The PDK used here is IHP SG13G2 with a modified .lib file: the timing, capacitance and power values were changed, while the .lef, .gds and wire RC files are unchanged. All results below are for the modified .lib, and differ from what the original PDK gives.

===== src/rtl/uart_rx_ovs.sv =====
// ---------------------------------------------------------------------------
// uart_rx_ovs
// 16x oversampling UART receiver with a one-entry output buffer.
//
// A free-running divisor produces one oversample tick per 1/16 bit time. The
// serial input is synchronized, a start bit is qualified at its midpoint, and
// data / parity / stop bits are sampled at the midpoint of each bit. The
// finished byte lands in a single holding buffer with a valid/ready handshake.
//
// Parameters
//   SYNC_STAGES  number of flops in the rx synchronizer (2..3)
//   DIV_SHIFT    right shift applied to every nominal divisor; 0 gives the
//                nominal 2400/4800/9600/19200 rates at 50 MHz
//
// Ports
//   clock       system clock (50 MHz)
//   reset_n     asynchronous active-low reset
//   baud_rate   00=2400, 01=4800, 10=9600, 11=19200
//   parity_en   frame carries a parity bit after the data bits
//   parity_odd  1 = odd parity, 0 = even parity
//   rx          serial line, idle high, asynchronous to clock
//   rx_data     received byte, LSB first on the line
//   rx_valid    rx_data and error flags are valid
//   rx_ready    consumer accepts the byte when rx_valid & rx_ready
//   parity_err  parity mismatch for the held byte
//   frame_err   stop bit sampled low for the held byte
//   overrun     sticky: a frame was dropped because the buffer was full
//   busy        receiver FSM is not idle
// ---------------------------------------------------------------------------
module uart_rx_ovs #(
    parameter int SYNC_STAGES = 2,
    parameter int DIV_SHIFT   = 0
) (
    input  logic       clock,
    input  logic       reset_n,
    input  logic [1:0] baud_rate,
    input  logic       parity_en,
    input  logic       parity_odd,
    input  logic       rx,
    output logic [7:0] rx_data,
    output logic       rx_valid,
    input  logic       rx_ready,
    output logic       parity_err,
    output logic       frame_err,
    output logic       overrun,
    output logic       busy
);

    typedef enum logic [2:0] {
        ST_IDLE,
        ST_START,
        ST_DATA,
        ST_PARITY,
        ST_STOP
    } state_t;

    // Terminal counts of the divisor (period minus one) for each rate.
    localparam logic [13:0] LAST_2400  = 14'((1302 >> DIV_SHIFT) - 1);
    localparam logic [13:0] LAST_4800  = 14'((651 >> DIV_SHIFT) - 1);
    localparam logic [13:0] LAST_9600  = 14'((326 >> DIV_SHIFT) - 1);
    localparam logic [13:0] LAST_19200 = 14'((163 >> DIV_SHIFT) - 1);

    logic [SYNC_STAGES-1:0] sync_q, sync_d;
    logic                   rx_s;

    logic [13:0] div_q, div_d;
    logic [13:0] div_last;
    logic        tick;

    state_t      state_q, state_d;
    logic [3:0]  samp_q, samp_d;
    logic [2:0]  bit_q, bit_d;
    logic [7:0]  shift_q, shift_d;
    logic        armed_q, armed_d;
    logic        perr_pend_q, perr_pend_d;
    logic        ferr_pend_q, ferr_pend_d;
    logic        deliver_q, deliver_d;

    logic [7:0]  data_q, data_d;
    logic        valid_q, valid_d;
    logic        perr_q, perr_d;
    logic        ferr_q, ferr_d;
    logic        ovr_q, ovr_d;

    logic        handshake;
    logic        buf_free;

    assign sync_d = {sync_q[SYNC_STAGES-2:0], rx};
    assign rx_s   = sync_q[SYNC_STAGES-1];

    always_comb begin
        case (baud_rate)
            2'b00:   div_last = LAST_2400;
            2'b01:   div_last = LAST_4800;
            2'b10:   div_last = LAST_9600;
            default: div_last = LAST_19200;
        endcase
    end

    // Greater-or-equal compare: if the rate is raised mid-count the counter
    // wraps on the next clock instead of running all the way around.
    assign tick = (div_q >= div_last);

    // Receiver FSM: next state, sample/bit counters and pending frame flags.
    always_comb begin
        state_d     = state_q;
        samp_d      = samp_q;
        bit_d       = bit_q;
        shift_d     = shift_q;
        armed_d     = armed_q;
        perr_pend_d = perr_pend_q;
        ferr_pend_d = ferr_pend_q;
        deliver_d   = 1'b0;
        div_d       = tick ? 14'd0 : div_q + 14'd1;

        if (tick && (state_q != ST_IDLE)) begin
            samp_d = samp_q + 4'd1;
        end

        case (state_q)
            ST_IDLE: begin
                // A line held low after a framing error must go high again
                // before another start bit is accepted.
                if (rx_s) begin
                    armed_d = 1'b1;
                end else if (armed_q) begin
                    state_d     = ST_START;
                    samp_d      = 4'd0;
                    div_d       = 14'd0;
                    bit_d       = 3'd0;
                    perr_pend_d = 1'b0;
                    ferr_pend_d = 1'b0;
                end
            end
            ST_START: begin
                if (tick && (samp_q == 4'd7)) begin
                    if (rx_s) begin
                        state_d = ST_IDLE;
                    end else begin
                        state_d = ST_DATA;
                        samp_d  = 4'd0;
                    end
                end
            end
            ST_DATA: begin
                if (tick && (samp_q == 4'd15)) begin
                    shift_d = {rx_s, shift_q[7:1]};
                    bit_d   = bit_q + 3'd1;
                    if (bit_q == 3'd7) begin
                        state_d = parity_en ? ST_PARITY : ST_STOP;
                    end
                end
            end
            ST_PARITY: begin
                if (tick && (samp_q == 4'd15)) begin
                    perr_pend_d = (^shift_q) ^ rx_s ^ parity_odd;
                    state_d     = ST_STOP;
                end
            end
            ST_STOP: begin
                if (tick && (samp_q == 4'd15)) begin
                    ferr_pend_d = ~rx_s;
                    deliver_d   = 1'b1;
                    state_d     = ST_IDLE;
                    if (!rx_s) begin
                        armed_d = 1'b0;
                    end
                end
            end
            default: begin
                state_d = ST_IDLE;
            end
        endcase
    end

    // Output buffer: a delivery finding the buffer occupied (and not being
    // emptied this cycle) is dropped and recorded in the sticky overrun flag.
    assign handshake = valid_q & rx_ready;
    assign buf_free  = ~valid_q | handshake;

    always_comb begin
        data_d  = data_q;
        valid_d = valid_q;
        perr_d  = perr_q;
        ferr_d  = ferr_q;
        ovr_d   = ovr_q;

        if (handshake) begin
            valid_d = 1'b0;
            ovr_d   = 1'b0;
        end

        if (deliver_q) begin
            if (buf_free) begin
                valid_d = 1'b1;
                data_d  = shift_q;
                perr_d  = perr_pend_q;
                ferr_d  = ferr_pend_q;
            end else begin
                ovr_d = 1'b1;
            end
        end
    end

    always_ff @(posedge clock or negedge reset_n) begin
        if (!reset_n) begin
            sync_q      <= '1;
            div_q       <= 14'd0;
            state_q     <= ST_IDLE;
            samp_q      <= 4'd0;
            bit_q       <= 3'd0;
            shift_q     <= 8'h00;
            armed_q     <= 1'b1;
            perr_pend_q <= 1'b0;
            ferr_pend_q <= 1'b0;
            deliver_q   <= 1'b0;
            data_q      <= 8'h00;
            valid_q     <= 1'b0;
            perr_q      <= 1'b0;
            ferr_q      <= 1'b0;
            ovr_q       <= 1'b0;
        end else begin
            sync_q      <= sync_d;
            div_q       <= div_d;
            state_q     <= state_d;
            samp_q      <= samp_d;
            bit_q       <= bit_d;
            shift_q     <= shift_d;
            armed_q     <= armed_d;
            perr_pend_q <= perr_pend_d;
            ferr_pend_q <= ferr_pend_d;
            deliver_q   <= deliver_d;
            data_q      <= data_d;
            valid_q     <= valid_d;
            perr_q      <= perr_d;
            ferr_q      <= ferr_d;
            ovr_q       <= ovr_d;
        end
    end

    assign rx_data    = data_q;
    assign rx_valid   = valid_q;
    assign parity_err = perr_q;
    assign frame_err  = ferr_q;
    assign overrun    = ovr_q;
    assign busy       = (state_q != ST_IDLE);

endmodule


===== config.mk =====
export PLATFORM = ihp-sg13g2
export DESIGN_NAME = uart_rx_ovs
export DESIGN_NICKNAME = d
export VERILOG_FILES = /design/src/rtl/uart_rx_ovs.sv
export SDC_FILE = /design/constraint.sdc
export NUM_CORES = 1
export LEC_CHECK = 0
export BUFFER_PORTS_ARGS = -buffer_cell sg13g2_buf_2
export CAP_MARGIN = 10
export CORE_MARGIN = 25
export CORE_UTILIZATION = 53
export DETAILED_ROUTE_END_ITERATION = 10
export HOLD_SLACK_MARGIN = 0.12
export LIB_FILES = /design/modified/sg13g2_stdcell_typ_1p20V_25C.lib
export PLACE_DENSITY = 0.84
export SLEW_MARGIN = 20
export SYNTH_ARGS = -nofsm -noshare
export SYNTH_HDL_FRONTEND = slang
export SYNTH_SLANG_ARGS = --single-unit

===== constraint.sdc =====
create_clock -name clock -period 2.3 [get_ports clock]
set_input_delay 0.345 -clock clock [delete_from_list [all_inputs] [get_ports clock]]
set_output_delay 0.345 -clock clock [all_outputs]
set_load 0.005 [all_outputs]

===== ihp-sg13g2_excerpts/config.mk =====
# Some lines of ihp-sg13g2/config.mk
# The design's config.mk overrides what is set with ?=.
export DONT_USE_CELLS += \
sg13g2_lgcp_1 \
sg13g2_sighold \
sg13g2_slgcp_1 \
sg13g2_dfrbp_2
export IO_PLACER_V ?= Metal2
export IO_PLACER_H ?= Metal3
export CORE_MARGIN ?= 17.5
export PLACE_DENSITY ?= 0.65
export MIN_ROUTING_LAYER    ?= Metal2
export MAX_ROUTING_LAYER    ?= Metal5

===== ihp-sg13g2_excerpts/tech.lef =====
# Some lines of ihp-sg13g2/lef/sg13g2_tech.lef
LAYER Metal1
  TYPE ROUTING ;
  DIRECTION HORIZONTAL ;
  PITCH 0.42 ;
  WIDTH 0.16 ;
END Metal1
LAYER Metal2
  TYPE ROUTING ;
  DIRECTION VERTICAL ;
  PITCH 0.48 ;
  WIDTH 0.20 ;
END Metal2
LAYER Metal3
  TYPE ROUTING ;
  DIRECTION HORIZONTAL ;
  PITCH 0.42 ;
  WIDTH 0.20 ;
END Metal3
LAYER Metal4
  TYPE ROUTING ;
  DIRECTION VERTICAL ;
  PITCH 0.48 ;
  WIDTH 0.20 ;
END Metal4
LAYER Metal5
  TYPE ROUTING ;
  DIRECTION HORIZONTAL ;
  PITCH 0.42 ;
  WIDTH 0.20 ;
END Metal5
# Some lines of ihp-sg13g2/lef/sg13g2_stdcell.lef
SITE CoreSite
  CLASS CORE ;
  SIZE 0.48 BY 3.78 ;
END CoreSite

===== ihp-sg13g2_excerpts/setRC.tcl =====
# Some lines of ihp-sg13g2/setRC.tcl
# Resistance in kohm and capacitance in pF, per um of wire. Final timing uses extracted values instead.
set_layer_rc -layer Metal2 -resistance 2.53519E-03 -capacitance 1.69121E-04
set_layer_rc -layer Metal3 -resistance 1.54329E-03 -capacitance 1.82832E-04
set_layer_rc -layer Metal4 -resistance 6.31424E-04 -capacitance 1.66454E-04
set_layer_rc -layer Metal5 -resistance 6.84051E-04 -capacitance 8.57431E-05
set_wire_rc -signal -resistance 2.07259E-03 -capacitance 1.73072E-04
set_wire_rc -clock -resistance 2.48603E-03 -capacitance 1.44812E-04

===== ihp-sg13g2_excerpts/modified/cells.lib =====
/* Modified .lib (not the original IHP SG13G2 values) */
/* Excerpt of the modified library that the flow read. Cells: for some kinds of gate, the type with
   the most total area after synthesis (run 1). Some cells of the worst setup path after synthesis
   (run 1) are included. Delay tables are given for some arcs of that path, cut to the rows and
   columns near its slews and loads. Of an arc's conditions, only those that set its delay on the
   path are kept. Further tables are examples, with their first few index points only. Everything
   else is left out. */
/* /design/modified/sg13g2_stdcell_typ_1p20V_25C.lib (modified) */
library (sg13g2_stdcell_typ_1p20V_25C) {
  delay_model : table_lookup;
  capacitive_load_unit (1,pf);
  leakage_power_unit : "1pW";
  time_unit : "1ns";
  voltage_unit : "1V";
  nom_voltage : 1.2;
  power_lut_template (POWER_7x7ds1) {
    variable_1 : input_transition_time;
    variable_2 : total_output_net_capacitance;
  }
  lu_table_template (TIMING_DELAY_7x7ds1) {
    variable_1 : input_net_transition;
    variable_2 : total_output_net_capacitance;
  }
  power_lut_template (passive_POWER_7x1ds1) {
    variable_1 : input_transition_time;
  }
  cell (sg13g2_a21o_1) {
    area : 12.7008;
    pin (X) {
      direction : "output";
      function : "((A1*A2)+B1)";
      timing () {
        related_pin : "B1";
        timing_sense : positive_unate;
        timing_type : combinational;
        when : "(A1 * !A2)";
        cell_fall (TIMING_DELAY_7x7ds1) {
          index_1 ("0.0186, 0.0966, 0.174");
          index_2 ("0.001, 0.0234");
          values ( \
            "0.125295, 0.215107", \
            "0.170345, 0.260674", \
            "0.20316, 0.2956" \
          );
        }
      }
    }
    pin (A1) {
      direction : "input";
      capacitance : 0.00274476;
    }
    pin (A2) {
      direction : "input";
      capacitance : 0.00283541;
    }
    pin (B1) {
      direction : "input";
      capacitance : 0.00265795;
    }
  }
  cell (sg13g2_a21oi_1) {
    area : 9.072;
    cell_leakage_power : 187.742;
    pin (Y) {
      direction : "output";
      function : "!((A1*A2)+B1)";
    }
    pin (A1) {
      direction : "input";
      capacitance : 0.00304406;
    }
    pin (A2) {
      direction : "input";
      capacitance : 0.00307998;
    }
    pin (B1) {
      direction : "input";
      capacitance : 0.00290707;
    }
  }
  cell (sg13g2_a21oi_2) {
    area : 14.5152;
    pin (Y) {
      direction : "output";
      function : "!((A1*A2)+B1)";
      timing () {
        related_pin : "A2";
        timing_sense : negative_unate;
        timing_type : combinational;
        cell_fall (TIMING_DELAY_7x7ds1) {
          index_1 ("0.0966, 0.174");
          index_2 ("0.001, 0.0468");
          values ( \
            "0.0954937, 0.243684", \
            "0.120425, 0.288536" \
          );
        }
      }
    }
    pin (A1) {
      direction : "input";
      capacitance : 0.00587117;
    }
    pin (A2) {
      direction : "input";
      capacitance : 0.00614108;
    }
    pin (B1) {
      direction : "input";
      capacitance : 0.00569651;
    }
  }
  cell (sg13g2_a22oi_1) {
    area : 10.8486;
    pin (Y) {
      direction : "output";
      function : "!((A1*A2)+(B1*B2))";
      timing () {
        related_pin : "A2";
        timing_sense : negative_unate;
        timing_type : combinational;
        when : "(A1 * B1)";
        cell_fall (TIMING_DELAY_7x7ds1) {
          index_1 ("0.0186, 0.0966, 0.174");
          index_2 ("0.001, 0.0234");
          values ( \
            "0.0672514, 0.199259", \
            "0.109214, 0.251151", \
            "0.137762, 0.296548" \
          );
        }
      }
    }
    pin (A1) {
      direction : "input";
      capacitance : 0.00313465;
    }
    pin (A2) {
      direction : "input";
      capacitance : 0.00312665;
    }
    pin (B1) {
      direction : "input";
      capacitance : 0.00306825;
    }
    pin (B2) {
      direction : "input";
      capacitance : 0.00304554;
    }
  }
  cell (sg13g2_and2_1) {
    area : 9.072;
    cell_leakage_power : 356.41;
    pin (X) {
      direction : "output";
      function : "(A*B)";
      timing () {
        related_pin : "A";
        timing_sense : positive_unate;
        timing_type : combinational;
        cell_rise (TIMING_DELAY_7x7ds1) {
          index_1 ("0.174, 0.3294, 0.6408");
          index_2 ("0.001, 0.0234, 0.039");
          values ( \
            "0.162671, 0.258665, 0.318305", \
            "0.203274, 0.303235, 0.362542", \
            "0.257414, 0.367252, 0.426414" \
          );
        }
      }
    }
    pin (A) {
      direction : "input";
      capacitance : 0.00249171;
    }
    pin (B) {
      direction : "input";
      capacitance : 0.0024854;
    }
  }
  cell (sg13g2_buf_1) {
    area : 7.2576;
    cell_leakage_power : 237.182;
    pin (X) {
      direction : "output";
      function : "A";
      timing () {
        related_pin : "A";
        timing_sense : positive_unate;
        timing_type : combinational;
        cell_rise (TIMING_DELAY_7x7ds1) {
          index_1 ("0.0186, 0.0966, 0.174");
          index_2 ("0.001, 0.0234");
          values ( \
            "0.0497009, 0.115315", \
            "0.0829743, 0.149228", \
            "0.103788, 0.170779" \
          );
        }
      }
    }
    pin (A) {
      direction : "input";
      capacitance : 0.00239919;
    }
  }
  cell (sg13g2_dfrbpq_1) {
    area : 48.9888;
    cell_leakage_power : 1414.13;
    pin (Q) {
      direction : "output";
      function : "IQ";
      timing () {
        related_pin : "CLK";
        timing_sense : non_unate;
        timing_type : rising_edge;
        cell_rise (TIMING_DELAY_7x7ds1) {
          index_1 ("0.0186, 0.0966, 0.174");
          index_2 ("0.001, 0.0234");
          values ( \
            "0.232905, 0.330118", \
            "0.288886, 0.386956", \
            "0.327132, 0.425023" \
          );
        }
      }
    }
    pin (CLK) {
      direction : "input";
      capacitance : 0.00301895;
      internal_power () {
        rise_power (passive_POWER_7x1ds1) {
          index_1 ("0.0186, 0.0966, 0.174");
          values ( \
            "0.0163493, 0.0157775, 0.0158166" \
          );
        }
      }
    }
    pin (D) {
      direction : "input";
      capacitance : 0.00154739;
    }
    pin (RESET_B) {
      direction : "input";
      capacitance : 0.00554446;
    }
    ff (IQ,IQN) {
      clear : "RESET_B'";
      clocked_on : "CLK";
      next_state : "D";
    }
  }
  cell (sg13g2_inv_1) {
    area : 5.4432;
    cell_leakage_power : 93.8748;
    pin (Y) {
      direction : "output";
      function : "!(A)";
      timing () {
        related_pin : "A";
        timing_sense : negative_unate;
        timing_type : combinational;
        cell_rise (TIMING_DELAY_7x7ds1) {
          index_1 ("0.0186, 0.0966, 0.174");
          index_2 ("0.001, 0.0234, 0.039");
          values ( \
            "0.0187139, 0.0772562, 0.116605", \
            "0.0362484, 0.115915, 0.156831", \
            "0.045008, 0.146537, 0.192226" \
          );
        }
      }
    }
    pin (A) {
      direction : "input";
      capacitance : 0.00206456;
    }
  }
  cell (sg13g2_mux2_1) {
    area : 18.144;
    cell_leakage_power : 359.655;
    pin (X) {
      direction : "output";
      function : "(!S*A0)+(S*A1)";
      timing () {
        related_pin : "S";
        timing_sense : negative_unate;
        timing_type : combinational;
        when : "(A0 * !A1)";
        cell_fall (TIMING_DELAY_7x7ds1) {
          index_1 ("0.0966, 0.174");
          index_2 ("0.001, 0.0234, 0.039");
          values ( \
            "0.247668, 0.342716, 0.394914", \
            "0.278303, 0.37318, 0.425593" \
          );
        }
      }
      internal_power () {
        related_pin : "S";
        rise_power (POWER_7x7ds1) {
          index_1 ("0.0186, 0.0966");
          index_2 ("0.001, 0.0234, 0.039");
          values ( \
            "0.00989368, 0.0103085, 0.0103385", \
            "0.00979412, 0.0101879, 0.0102516" \
          );
        }
      }
    }
    pin (A0) {
      direction : "input";
      capacitance : 0.00208541;
    }
    pin (A1) {
      direction : "input";
      capacitance : 0.00216346;
    }
    pin (S) {
      direction : "input";
      capacitance : 0.00378773;
    }
  }
  cell (sg13g2_nand2_1) {
    area : 7.2576;
    cell_leakage_power : 173.053;
    pin (Y) {
      direction : "output";
      function : "!(A*B)";
      timing () {
        related_pin : "A";
        timing_sense : negative_unate;
        timing_type : combinational;
        cell_rise (TIMING_DELAY_7x7ds1) {
          index_1 ("0.0186, 0.0966, 0.174");
          index_2 ("0.001, 0.0234, 0.039");
          values ( \
            "0.0261257, 0.0998893, 0.14961", \
            "0.0502614, 0.14894, 0.200435", \
            "0.0623062, 0.187804, 0.245449" \
          );
        }
      }
    }
    pin (A) {
      direction : "input";
      capacitance : 0.00251076;
    }
    pin (B) {
      direction : "input";
      capacitance : 0.00259096;
    }
  }
  cell (sg13g2_nor2_1) {
    area : 7.2576;
    cell_leakage_power : 174.969;
    pin (Y) {
      direction : "output";
      function : "!(A+B)";
      timing () {
        related_pin : "A";
        timing_sense : negative_unate;
        timing_type : combinational;
        cell_rise (TIMING_DELAY_7x7ds1) {
          index_1 ("0.0186, 0.0966");
          index_2 ("0.001, 0.0234, 0.039");
          values ( \
            "0.0377531, 0.155625, 0.236426", \
            "0.0590495, 0.183636, 0.264709" \
          );
        }
      }
      internal_power () {
        related_pin : "B";
        rise_power (POWER_7x7ds1) {
          index_1 ("0.0186, 0.0966, 0.174");
          index_2 ("0.001, 0.0234");
          values ( \
            "0.00244761, 0.00290542", \
            "0.00235621, 0.00262787", \
            "0.00252505, 0.00260363" \
          );
        }
      }
    }
    pin (A) {
      direction : "input";
      capacitance : 0.00307109;
    }
    pin (B) {
      direction : "input";
      capacitance : 0.00294825;
    }
  }
  cell (sg13g2_o21ai_1) {
    area : 9.072;
    cell_leakage_power : 340.662;
    pin (Y) {
      direction : "output";
      function : "!((A1+A2)*B1)";
      timing () {
        related_pin : "B1";
        timing_sense : negative_unate;
        timing_type : combinational;
        when : "(!A1 * A2)";
        cell_rise (TIMING_DELAY_7x7ds1) {
          index_1 ("0.0186, 0.0966");
          index_2 ("0.001, 0.0234, 0.039");
          values ( \
            "0.0220175, 0.0872449, 0.131167", \
            "0.0419933, 0.123695, 0.168572" \
          );
        }
      }
    }
    pin (A1) {
      direction : "input";
      capacitance : 0.00259609;
    }
    pin (A2) {
      direction : "input";
      capacitance : 0.00257226;
    }
    pin (B1) {
      direction : "input";
      capacitance : 0.00247142;
    }
  }
  cell (sg13g2_or2_1) {
    area : 9.072;
    cell_leakage_power : 165.449;
    pin (X) {
      direction : "output";
      function : "(A+B)";
      timing () {
        related_pin : "A";
        timing_sense : positive_unate;
        timing_type : combinational;
        cell_rise (TIMING_DELAY_7x7ds1) {
          index_1 ("0.0186, 0.0966");
          index_2 ("0.001, 0.0234");
          values ( \
            "0.0665127, 0.144362", \
            "0.110366, 0.188833" \
          );
        }
      }
    }
    pin (A) {
      direction : "input";
      capacitance : 0.00190094;
    }
    pin (B) {
      direction : "input";
      capacitance : 0.00176878;
    }
  }
  cell (sg13g2_xnor2_1) {
    area : 14.5152;
    cell_leakage_power : 317.47;
    pin (Y) {
      direction : "output";
      function : "!(A^B)";
      timing () {
        related_pin : "A";
        timing_sense : non_unate;
        timing_type : combinational;
        cell_rise (TIMING_DELAY_7x7ds1) {
          index_1 ("0.0186, 0.0966");
          index_2 ("0.001, 0.0234, 0.039");
          values ( \
            "0.0456927, 0.156589, 0.232131", \
            "0.0688278, 0.18361, 0.259458" \
          );
        }
      }
    }
    pin (A) {
      direction : "input";
      capacitance : 0.00477852;
    }
    pin (B) {
      direction : "input";
      capacitance : 0.00432506;
    }
  }
}

(results with the modified .lib)
# Yosys cells after proc, flatten, opt, wreduce, memory -nomap -nowiden
# Cells that the tools add are included.
# Widths: inputs -> output; s select.
# totals
romBits,0
memories,0
output_inout_bits,13
in_bits,8
reg_bits,50
ram_bits,0
latch_bits,0
# classes
n_mux,43
eq_ne,18
addsub,3
div,0
bitwise_logic,6
mul,0
shifts,0
reduce_logical,17
n_lt_le_gt_ge,1
# op_table
operator,count
$mux 14,4
$mux 3,11
$pmux 11 s3,1
$mux 4,5
$ne 2x2->1 const B,9
$reduce_and 4->1,4
$mux 1,15
$pmux 3 s5,1
$add 14x1->14 const B,1
$ge 14x14->1,1
$pmux 4 s2,1
$reduce_xor 8->1,1
$reduce_and 7->1,1
$eq 3x2->1 const B,2
$eq 3x3->1 const B,2
$pmux 1 s2,3
$pmux 3 s2,1
$reduce_bool 2->1,3
$add 4x1->4 const B,1
$eq 4x3->1 const B,1
$eq 4x4->1 const B,1
$reduce_and 2->1,2
$add 3x1->3 const B,1
$eq 3x1->1 const B,1
11 further kinds,15

# Longest topological paths before layout
# Gate-level depths: netlist (run 1).
# logic_depth
depth_word,8
ltp_mapped,8
ltp_nobuf,7

# Worst setup path after synthesis (run 1)
# OpenSTA, ideal clock, no wires.
# synth_timing
path_type,register to register
from,reg div_q[8]
to,reg state_q[0]
stages_incl_launch_ff,8
setup_slack_ns,0.564
t_arrival_ns,1.545
setup_ns,0.191
n_path_buf,0
required_time_ns,2.109
path_cell_list,dfrbpq_1 > a21oi_2 > a221oi_1 > and2_1 > a22oi_1 > a21o_1 > o21ai_1 > mux2_1
# synth_between
elab_chain_len,4
elab_cells_between_ends,8
classes_between,1 x order compare; 4 x eq/ne; 3 x reduce/logical
# synth_rtl
item,line_no,rtl
"start, declared",66,"logic [13:0] div_q, div_d;"
"start signal, assigned",224,div_q <= div_d;
$ge 14x14->1 (*),102,assign tick = (div_q >= div_last);
"$logic_and 1x1->1, on equally long branches",-,
$ne 2x2->1 (no line),-,
$reduce_and 7->1 (no line) (*),-,
"end signal, assigned",225,state_q <= state_d;
"end, declared",70,"state_t state_q, state_d;"
# Every way passes the cells marked *; elsewhere a longest branch is shown, timed or not.
# A chain may end at the register's enable or synchronous reset.

# Worst setup path in the final report (run 1)
# layout_timing
from,reg div_q[10]
to,reg bit_q[1]
# layout_between
elab_chain_len,4
# layout_rtl
item,line_no,rtl
$ge 14x14->1,102,
$logic_and 1x1->1,146,if (tick && (samp_q == 4'd15)) begin
$ne 2x2->1 (no line),-,
$reduce_and 4->1 (no line),-,
"end signal, assigned",227,bit_q <= bit_d;
"end, declared",72,"logic [2:0] bit_q, bit_d;"
# Every way passes these cells.

# The excerpt's cells in the synthesized netlist (run 1)
# synth_cells_by_type
lib_cell,count,total_area_um2
dfrbpq_1,47,2302.5
mux2_1,23,417.3
nor2_1,33,239.5
xnor2_1,16,232.2
o21ai_1,16,145.2
a21oi_1,15,136.1
nand2_1,14,101.6
a22oi_1,7,75.9
and2_1,7,63.5
inv_1,11,59.9
a21o_1,3,38.1
or2_1,4,36.3
a21oi_2,2,29.0
buf_1,2,14.5
types not in the excerpt (13),34,361.1
all cells,234,4252.7

# Cell delays on the worst setup path before layout (run 1)
# OpenSTA, ideal clock, no wires.
# synth_path_start
path_type,register to register
launch_clk_at_ns,0.0000
# synth_path_arcs
lib_cell,pins,edge_in_out,input_transition_ns,load_cap_pF,arc_delay_ns,t_out_ns
dfrbpq_1,CLK to Q,rise to rise,0.0000,0.0225,0.3126,0.3126
a21oi_2,A2 to Y,rise to fall,0.1484,0.0030,0.1192,0.4317
a221oi_1,A2 to Y,fall to rise,0.0719,0.0056,0.2509,0.6826
and2_1,A to X,rise to rise,0.1941,0.0032,0.1773,0.8599
a22oi_1,A2 to Y,rise to fall,0.0454,0.0138,0.1593,1.0192
a21o_1,B1 to X,fall to fall,0.1606,0.0024,0.2032,1.2225
o21ai_1,B1 to Y,fall to rise,0.0401,0.0115,0.0601,1.2826
mux2_1,S to X,rise to fall,0.1277,0.0016,0.2623,1.5450
# synth_capture
t_arrival_ns,1.5450
required_time_ns,2.1092
setup_slack_ns,0.5643

(results with the modified .lib)
==> run summary, run 1 <==
VDD IR max: 5.003 mV
Die Span Y: 139.6 um
Fmax: 480.2 MHz
Worst flop-to-flop path startpoint: div_q[10]$_DFF_PN0_
CP Class: flop to flop
FF-to-FF path depth: 8
Worst slew pin tran: 0.3232 ns
Clk Latency, worst-skew pair: 0.24 ns
Die area: 19480 um^2
Synth Register Bits: 47
Share of Yosys cell area claimed by the top area cell type: 54.14%
Top post-synthesis cells by area: dfrbpq_1 (54%), mux2_1 (9.8%), nor2_1 (5.6%), xnor2_1 (5.5%), o21ai_1 (3.4%)
Main flop type after synthesis: dfrbpq_1
Routed vias: 1722
TNS Setup: 0 ns
RSZ-0062 raised after global routing: no
Area of the multi-input gates: 1860 um^2
Worst path slowest cell: dfrbpq_1
Port Buffers: 20
P_leak: 0.3670 uW
Hold_buf cts: 0
Antenna cell count: 0
# IOs: 21
Gate power share: 14.4%
Initial antenna violation count: 0
Register Area: 2302 um^2
Initial Util: 55.09%
Hpwl dp: 4784 um
Setup crit start kind: flop
Overall Global Routing Usage: 4.643%
Critical path arrival: 2.13 ns
Yosys warns: 1
First-pass GRT wire length: 10400 um
Number of clock buffers inserted by TritonCTS: 9
Synth area leader: dfrbpq_1
Drt drc: 0
Reg clk slew, reported paths: 0.05 ns
# resized after CTS: 0
GR peak layer: Metal2
Status: finished clean
H-tree depth: 3
Proportion of layout cells with a drive suffix above 1: 12.77%
Clk sink count: 47
Grt ovf: 0
Clock tree buffer depth: 2
Mapped cell area: 4253 um^2
Unique masters post-synth: 27
Syn Area/Cell: 18.18 um^2
Drt via density: 6.285
Syn Nets: 242
Critical Path End: bit_q[1]$_DFFE_PN0P_
Metal3 Use GR: 7.107%
Clock root cell: buf_4
Post-CTS Setup Repair Bufs: 0
Metal2 Use GR: 12.03%
CTS tree: done
Crit Path Max Fanout: 8
Critical Path Start: div_q[10]$_DFF_PN0_
Critical Path Most Common Cell: a22oi_1
Rows: 23
WP data required: 2.35 ns
Period utilization: 90.54%
Avg WL per Cell: 23.01 um
FILL cells: 410
TAP cells: 0
Largest net degree at the start of global routing: 9
Slew Viols, Final: 0
Skew final: 0.008229 ns
Vias in the first global route: 1733
Cell-internal power: 2273 uW
P_sw: 422.0 uW
Cells after synthesis: 234
Sw Ratio: 15.66%
Clk network pwr share: 16.5%
Power per cell area: 580.0 nW/um^2
Final Core Density: 60.19%
Min-delay worst type: primary input to flop
Initial detailed-routing violation count: 119
Core Footprint: 7720 um^2
Most common cell in the netlist: dfrbpq_1
Worst slew margin: 87.11%
Crit-path max cell delay: 0.38 ns
Final layout net count: 283
Critical R2R Capture: bit_q[1]$_DFFE_PN0P_
Metal4 usage: 0%
Maxcap violations: 0
Tmin final: 2.082 ns
Final Hold Vio Count: 0
Final setup fails: 0
Final GP Congestion: 0.4912
Worst path cell trace: a21oi_2, a221oi_1, and2_1, a22oi_1, nor2_1, buf_1, a22oi_1, o21ai_1
R2r setup slk: 0.22 ns
Synthesis-to-finish area growth: 9.258%
Max-fanout violation count: 0
Post-synthesis sequential area ratio: 54.14%
WL final: 6304 um
Top post-synthesis cells by count: dfrbpq_1 (47), nor2_1 (33), mux2_1 (23), o21ai_1 (16), xnor2_1 (16)
Seq pwr share: 69.2%
Routed Antenna Nets: 0
CP endpoint kind: flop
Die X: 139.6 um
Iteration count of the initial detailed-routing pass: 4
==> cells in the final DEF (no fill, tap or decap) <==
master    instances
inv_2             1
nand2_1          14
a21oi_1          15
inv_1            11
a221oi_1          2
nor3_1            3
and3_1            1
a21oi_2           2
dfrbpq_1         47
nor2b_1           4
o21ai_1          16
buf_1            12
or2_2             1
nor4_1            1
or2_1             4
nand4_1           2
xor2_1            5
nand2b_1          5
a22oi_1           7
and2_1            7
nand3_1           7
and4_1            1
xnor2_1          16
buf_2            22
buf_4             9
nor2_1           33
mux2_1           23
a21o_1            3
==> flip-flops by register name, summed over array words and instances (netlist names) <==
name / cells
rx_data: 8
overrun: 1
deliver_q: 1
frame_err: 1
ferr_pend_q: 1
div_q: 11
shift_q: 8
perr_pend_q: 1
sync_q: 2
armed_q: 1
state_q: 3
rx_valid: 1
parity_err: 1
samp_q: 4
bit_q: 3
==> kinds of logic (layout without fill, tap and decap cells) <==
logic type	count (synthesis)	in the layout	synth area share, %
compound gates	45	45	10.66
xor+xnor	21	21	7.168
buf+inv	15	55	2.133
flops	47	47	54.14
mux	23	23	9.813
simple gates	83	83	16.08
==> layer usage <==
metal,share of wire (%),routed length (um)
Metal4,1.6,102
Metal2,56,3512
Metal3,43,2689
Metal5,0,0
==> layout make-up <==
cell class	instances	share of cell area, %
flip-flops and latches	47	49.55
multi-input cells	172	40.02
repair buffers	33	5.974
clock buffers	10	3.007
inverters	12	1.445
==> power groups by stage <==
| stage | combinational (uW) | clock [uW] | sequential [uW] |
|---|---|---|---|
| after global placement | 376 | 0 | 1890 |
| after CTS | 388 | 452 | 1860 |
| final | 387 | 444 | 1860 |
| after global routing | 428 | 481 | 1870 |
| after detailed placement | 385 | 0 | 1890 |
| after floorplan | 281 | 0 | 1880 |
==> critical path, delay by kind of cell (launching register included) <==
kind            cells  cell delay [ns]
compound gates      5             0.83
flops               1             0.38
buf+inv             1             0.18
simple gates        2             0.51
==> worst min path at each step <==
stage / startpoint / endpoint / depth (start not counted)
after floorplan: sync_q[0]$_DFF_PN1_ / sync_q[1]$_DFF_PN1_ / 0
after detailed placement: sync_q[0]$_DFF_PN1_ / sync_q[1]$_DFF_PN1_ / 0
after global routing: rx / sync_q[0]$_DFF_PN1_ / 2
after CTS: rx / sync_q[0]$_DFF_PN1_ / 2
final: rx / sync_q[0]$_DFF_PN1_ / 2
after global placement: sync_q[0]$_DFF_PN1_ / sync_q[1]$_DFF_PN1_ / 0
==> through the flow <==
| stage | total power [uW] | worst slack (ns) | hold WS (ns) | cells | cell area, um^2 |
|---|---|---|---|---|---|
| 5_1_grt | 2781 | 0.06868 | 0.2021 | 274 | 4647 |
| 2_1_floorplan | 2158 | 0.5643 | 0.2779 | 234 | 4253 |
| 4_1_cts | 2703 | 0.2559 | 0.2157 | 274 | 4647 |
| 3_5_place_dp | 2271 | 0.2932 | 0.2829 | 264 | 4507 |
| 6_report | 2695 | 0.2176 | 0.2252 | 274 | 4647 |
| 3_3_place_gp | 2262 | 0.3652 | 0.2809 | 264 | 4507 |
(Power assumes the default switching activity.)
==> run 2, diff against run 1 <==
- clock period: 2.3 -> 2.5 ns (I/O delays scaled with it)
(results with the modified .lib)
==> run summary, run 2 (synthesis results as in run 1) <==
Post-CTS Setup Repair Bufs: 0 (unchanged)
Initial detailed-routing violation count: 130 (was 119)
Period utilization: 84.74% (was 90.54%)
Port Buffers: 20 (unchanged)
Avg WL per Cell: 23.76 um (was 23.01 um)
Hold_ws: 0.2587 ns (was 0.2252 ns)
Max-fanout violation count: 0 (unchanged)
Maxcap violations: 0 (unchanged)
Grt ovf: 0 (unchanged)
Largest reg by FF count: div_q (unchanged)
Worst path cell trace: a21oi_2, a221oi_1, and2_1, a22oi_1, nor2_1, buf_1, a22oi_1, o21ai_1 (unchanged)
TAP cells: 0 (unchanged)
Critical Path Most Common Cell: a22oi_1 (unchanged)
Synthesis-to-finish area growth: 8.874% (was 9.258%)
TNS Setup: 0 ns (unchanged)
Routed Antenna Nets: 0 (unchanged)
Slew Viols, Final: 0 (unchanged)
P_leak: 0.3756 uW (was 0.3670 uW)
Die area: 19480 um^2 (unchanged)
Largest net degree at the start of global routing: 9 (unchanged)
Status: finished clean (unchanged)
Proportion of layout cells with a drive suffix above 1: 12.50% (was 12.77%)
WL final: 6462 um (was 6304 um)
CP Class: flop to flop (unchanged)
Commonest non-fill, non-tap cells in the layout: dfrbpq_1 (47), nor2_1 (33), mux2_1 (23) (unchanged)
Final GP Congestion: 0.4893 (was 0.4912)
Clock root cell: buf_4 (unchanged)
WP data required: 2.54 ns (was 2.35 ns)
Fmax: 472.0 MHz (was 480.2 MHz)
Drt via density: 6.331 (was 6.285)
Overall Global Routing Usage: 4.755% (was 4.643%)
Clock tree buffer depth: 2 (unchanged)
Clk sink count: 47 (unchanged)
Register Area: 2302 um^2 (unchanged)
Hpwl dp: 4973 um (was 4784 um)
Initial antenna violation count: 0 (unchanged)
Min-delay worst type: primary input to flop (unchanged)
Iteration count of the initial detailed-routing pass: 4 (unchanged)
Antenna cell count: 0 (unchanged)
Skew final: 0.008774 ns (was 0.008229 ns)
Worst path slowest cell: dfrbpq_1 (unchanged)
Final Hold Vio Count: 0 (unchanged)
Critical path arrival: 2.16 ns (was 2.13 ns)
Worst slew margin: 85.59% (was 87.11%)
Setup crit start kind: flop (unchanged)
Layout Cells excl Fill: 272 (was 274)
Final Core Density: 59.98% (was 60.19%)
Area of the multi-input gates: 1860 um^2 (unchanged)
Clk Latency, worst-skew pair: 0.23 ns (was 0.24 ns)
Final layout net count: 281 (was 283)
Crit-path max cell delay: 0.39 ns (was 0.38 ns)
# IOs: 21 (unchanged)
Tmin final: 2.118 ns (was 2.082 ns)
Power per cell area: 535.6 nW/um^2 (was 580.0 nW/um^2)
Core Footprint: 7720 um^2 (unchanged)
Drt drc: 0 (unchanged)
Most common cell after layout, fill and taps aside: dfrbpq_1 (unchanged)
Final setup fails: 0 (unchanged)
Dpl cells: 262 (was 264)
Reg clk slew, reported paths: 0.05 ns (about the same)
CTS tree: done (unchanged)
Die X: 139.6 um (unchanged)
Initial Util: 55.09% (unchanged)
Worst slew pin tran: 0.3614 ns (was 0.3232 ns)
Rows: 23 (unchanged)
Routed vias: 1722 (unchanged)
Hold_buf cts: 0 (unchanged)
FILL cells: 385 (was 410)
VDD IR max: 5.185 mV (was 5.003 mV)
# resized after CTS: 0 (unchanged)
First-pass GRT wire length: 10680 um (was 10400 um)
Max FFs per register: 11 (unchanged)
Crit Path Max Fanout: 8 (unchanged)
Vias in the first global route: 1740 (was 1733)
H-tree depth: 3 (unchanged)
Number of clock buffers inserted by TritonCTS: 9 (unchanged)
RSZ-0062 raised after global routing: no (unchanged)
CP endpoint kind: flop (unchanged)
Die Span Y: 139.6 um (unchanged)
## run 2: per-stage QoR
stage	total power, uW	worst slack, ns	instance area [um^2]
floorplan	1985	0.7643	4253
global placement	2078	0.5323	4491
detailed placement	2091	0.4356	4491
CTS	2490	0.4235	4630
global route	2561	0.2231	4630
finish	2480	0.3815	4630
## run 2: final timing paths
check	from	cells after the start	end	slack, ns
min in group asynchronous	reset_n	1	rx_data[4]$_DFFE_PN0P_	0.44
setup reg to reg	div_q[10]$_DFF_PN0_	8	bit_q[1]$_DFFE_PN0P_	0.38
hold reg to reg	sync_q[0]$_DFF_PN1_	0	sync_q[1]$_DFF_PN1_	0.30
setup / recovery	div_q[10]$_DFF_PN0_	8	bit_q[1]$_DFFE_PN0P_	0.38
max in group asynchronous	reset_n	3	shift_q[1]$_DFFE_PN0P_	1.49
hold / removal	rx	2	sync_q[0]$_DFF_PN1_	0.26
## run 2: cell type report
type,count,share of cell area [%]
Inverter,12,1.450
Multi-Input combinational cell,172,40.16
Sequential cell,47,49.73
Timing Repair Buffer,31,5.643
Clock buffer,10,3.017
## run 2: critical path: cells and delay by family, from the launching register on
kind,cells,cell delay (ns)
AND/OR/NAND/NOR,2,0.52
flip-flops,1,0.39
AO/OA/AOI/OAI,5,0.84
buffers and inverters,1,0.18
## run 2: power breakdown
group	internal, uW	switching [uW]
Sequential	1660	55.8
Combinational	182	175
Clock	244	161
Total	2090	392
## run 2: per-layer routing
metal	wire length, um	global-route usage [%]	up-vias
Metal3	2671	6.728	39
Metal5	6	0	-
Metal1	-	-	919
Metal4	203	0.02341	4
Metal2	3581	13.01	760
==> run 3, diff against run 2 <==
- ABC_AREA: not set -> 1
- PLACE_DENSITY: 0.84 -> 0.87
- clock period: 2.5 -> 1.9 ns (I/O delays scaled with it)
(results with the modified .lib)
==> run summary, run 3 <==
Gate power share: 16.5% (was 14.4%)
Cell Area, Placed: 4549 um^2 (was 4491 um^2)
R2r setup slk: 0.34 ns (was 0.38 ns)
Hold_ws: 0.1636 ns (was 0.2587 ns)
Skew final: 0.007758 ns (was 0.008774 ns)
Grt ovf: 0 (unchanged)
Worst slew pin tran: 0.2629 ns (was 0.3614 ns)
Area of the multi-input gates: 1684 um^2 (was 1860 um^2)
Hpwl dp: 5049 um (was 4973 um)
First-pass GRT wire length: 10810 um (was 10680 um)
Period utilization: 82.33% (was 84.74%)
Share of Yosys cell area claimed by the top area cell type: 53.32% (was 54.14%)
Clk Latency, worst-skew pair: 0.24 ns (was 0.23 ns)
VDD IR max: 4.785 mV (was 5.185 mV)
P_leak: 0.3782 uW (was 0.3756 uW)
Initial antenna violation count: 0 (unchanged)
# resized after CTS: 0 (unchanged)
Post-CTS Setup Repair Bufs: 0 (unchanged)
Fmax: 639.2 MHz (was 472.0 MHz)
CP endpoint kind: flop (unchanged)
WP data required: 1.94 ns (was 2.54 ns)
Port Buffers: 20 (unchanged)
Antenna cell count: 0 (unchanged)
Rows: 23 (unchanged)
Most common cell after layout, fill and taps aside: nor2_1 (was dfrbpq_1)
Cell-internal power: 2833 uW (was 2088 uW)
Post-synthesis sequential area ratio: 53.32% (was 54.14%)
Clock root cell: buf_4 (unchanged)
Synth area leader: dfrbpq_1 (unchanged)
Post-synthesis xor/xnor area fraction: 3.697% (was 7.168%)
Yosys warns: 1 (unchanged)
Final Hold Vio Count: 0 (unchanged)
FF-to-FF path depth: 11 (was 8)
Post-synthesis mux area share: 0.4202% (was 9.813%)
Core Footprint: 7804 um^2 (was 7720 um^2)
P_sw: 585.5 uW (was 391.7 uW)
Final setup fails: 0 (unchanged)
Slew Viols, Final: 0 (unchanged)
Die X: 140.3 um (was 139.6 um)
Avg WL per Cell: 19.75 um (was 23.76 um)
Worst flop-to-flop path startpoint: div_q[5]$_DFF_PN0_ (was div_q[10]$_DFF_PN0_)
Cells after synthesis: 286 (was 234)
Unique masters post-synth: 23 (was 27)
TAP cells: 0 (unchanged)
Proportion of layout cells with a drive suffix above 1: 16.87% (was 12.50%)
Largest family of logic cells by synthesized area: simple AND/OR/NAND/NOR gates (unchanged)
Max FFs per register: 11 (unchanged)
WL final: 6438 um (was 6462 um)
Overall Global Routing Usage: 4.844% (was 4.755%)
Crit Path Max Fanout: 8 (unchanged)
Die Span Y: 140.3 um (was 139.6 um)
WP depth: 11 (was 8)
Worst path slowest cell: dfrbpq_1 (unchanged)
Final GP Congestion: 0.5048 (was 0.4893)
TNS Setup: 0 ns (unchanged)
# IOs: 21 (unchanged)
Register Area: 2302 um^2 (unchanged)
Power per cell area: 729.3 nW/um^2 (was 535.6 nW/um^2)
Clk sink count: 47 (unchanged)
Top post-synthesis cells by count: nor2_1 (54), dfrbpq_1 (47), inv_1 (42), o21ai_1 (26), nand2_1 (24) (was dfrbpq_1 (47), nor2_1 (33), mux2_1 (23), o21ai_1 (16), xnor2_1 (16))
Die area: 19670 um^2 (was 19480 um^2)
Max-fanout violation count: 0 (unchanged)
Crit-path max cell delay: 0.34 ns (was 0.39 ns)
Routed Antenna Nets: 0 (unchanged)
Critical Path Start: div_q[5]$_DFF_PN0_ (was div_q[10]$_DFF_PN0_)
Initial detailed-routing violation count: 107 (was 130)
Synthesis-to-finish area growth: 8.571% (was 8.874%)
Critical path buffers and inverters: 2 (was 1)
Compound-Gate Fraction of Synth Area: 9.664% (was 10.66%)
Seq pwr share: 67.8% (was 69.3%)
Routed vias: 1838 (was 1722)
Total power: 3419 uW (was 2480 uW)
Top post-synthesis cells by area: dfrbpq_1 (53%), nor2_1 (9.1%), o21ai_1 (5.5%), inv_1 (5.3%), nor3_1 (4.6%) (was dfrbpq_1 (54%), mux2_1 (9.8%), nor2_1 (5.6%), xnor2_1 (5.5%), o21ai_1 (3.4%))
Syn Area/Cell: 15.10 um^2 (was 18.18 um^2)
Min-delay worst type: primary input to flop (unchanged)
Critical R2R Capture: div_q[4]$_DFF_PN0_ (was bit_q[1]$_DFFE_PN0P_)
Reg clk slew, reported paths: 0.05 ns (about the same)
Number of clock buffers inserted by TritonCTS: 9 (unchanged)
Status: finished clean (unchanged)
Iteration count of the initial detailed-routing pass: 4 (unchanged)
Largest delay share family, worst path: simple AND/OR/NAND/NOR gates (was compound AO/OA/AOI/OAI gates)
Critical Path Most Common Cell: nor3_1 (was a22oi_1)
Tmin final: 1.564 ns (was 2.118 ns)
CTS tree: done (unchanged)
Mapped cell area: 4318 um^2 (was 4253 um^2)
Sw Ratio: 17.12% (was 15.80%)
Initial Util: 55.34% (was 55.09%)
Vias in the first global route: 1879 (was 1740)
Setup crit start kind: flop (unchanged)
Syn Nets: 294 (was 242)
Largest net degree at the start of global routing: 9 (unchanged)
Final layout net count: 335 (was 281)
Drt drc: 0 (unchanged)
Critical Path End: div_q[4]$_DFF_PN0_ (was bit_q[1]$_DFFE_PN0P_)
Worst path cell trace: inv_4, nor2b_1, nor2b_1, nor3_1, nor2b_2, nor3_1, nor3_1, nor2_2, nand2_1, buf_1, nor3_1 (was a21oi_2, a221oi_1, and2_1, a22oi_1, nor2_1, buf_1, a22oi_1, o21ai_1)
Simple-gate area share of the yosys netlist: 25.21% (was 16.08%)
RSZ-0062 raised after global routing: no (unchanged)
Maxcap violations: 0 (unchanged)
FILL cells: 409 (was 385)
Synth Register Bits: 47 (unchanged)
Post-route design area: 4688 um^2 (was 4630 um^2)
Worst slew margin: 89.51% (was 85.59%)
H-tree depth: 3 (unchanged)
Commonest non-fill, non-tap cells in the layout: nor2_1 (54), dfrbpq_1 (47), inv_1 (42) (was dfrbpq_1 (47), nor2_1 (33), mux2_1 (23))
Main flop type after synthesis: dfrbpq_1 (unchanged)
Largest reg by FF count: div_q (unchanged)
Critical path arrival: 1.60 ns (was 2.16 ns)
Drt via density: 5.638 (was 6.331)
Clock tree buffer depth: 2 (unchanged)
CP Class: flop to flop (unchanged)
Clk network pwr share: 15.7% (was 16.3%)
Most common cell in the netlist: nor2_1 (was dfrbpq_1)
Hold_buf cts: 0 (unchanged)
run 3: worst min path at each step:
| stage | startpoint | end | depth (start not counted) |
|---|---|---|---|
| after floorplan | sync_q[0]$_DFF_PN1_ | sync_q[1]$_DFF_PN1_ | 0 |
| after global placement | sync_q[0]$_DFF_PN1_ | sync_q[1]$_DFF_PN1_ | 0 |
| after detailed placement | sync_q[0]$_DFF_PN1_ | sync_q[1]$_DFF_PN1_ | 0 |
| after CTS | rx | sync_q[0]$_DFF_PN1_ | 2 |
| after global routing | rx | sync_q[0]$_DFF_PN1_ | 2 |
| final | rx | sync_q[0]$_DFF_PN1_ | 2 |
run 3: cells by family after synthesis:
group	after synthesis
compound gates	45
buf+inv	52
mux	1
simple gates	130
flops	47
xor+xnor	11
run 3: power groups by stage:
stage	registers (uW)	logic [uW]	clock network (uW)
floorplan	2320	441	0
global placement	2340	538	0
detailed placement	2340	560	0
CTS	2320	564	549
global route	2330	638	585
finish	2320	563	538
run 3: routing by layer:
metal,vias up,global-route usage (%),wire length [um]
Metal5,-,0,0
Metal4,0,0,77
Metal3,25,7.604,2835
Metal2,797,12.31,3525
Metal1,1016,-,-
run 3: cell type report:
class,instances,share of cell area (%)
multi-input cells,187,35.91
flip-flops and latches,47,49.11
inverters,49,6.115
clock buffers,10,2.980
repair buffers,33,5.882
run 3: stage by stage:
step	setup WS, ns	utilization, %	instances
after floorplan	0.6359	-	286
after global placement	0.3681	58.29	316
after detailed placement	0.3330	58.29	316
after CTS	0.3412	60.08	326
after global routing	0.1833	60.08	326
final	0.3357	60.08	326
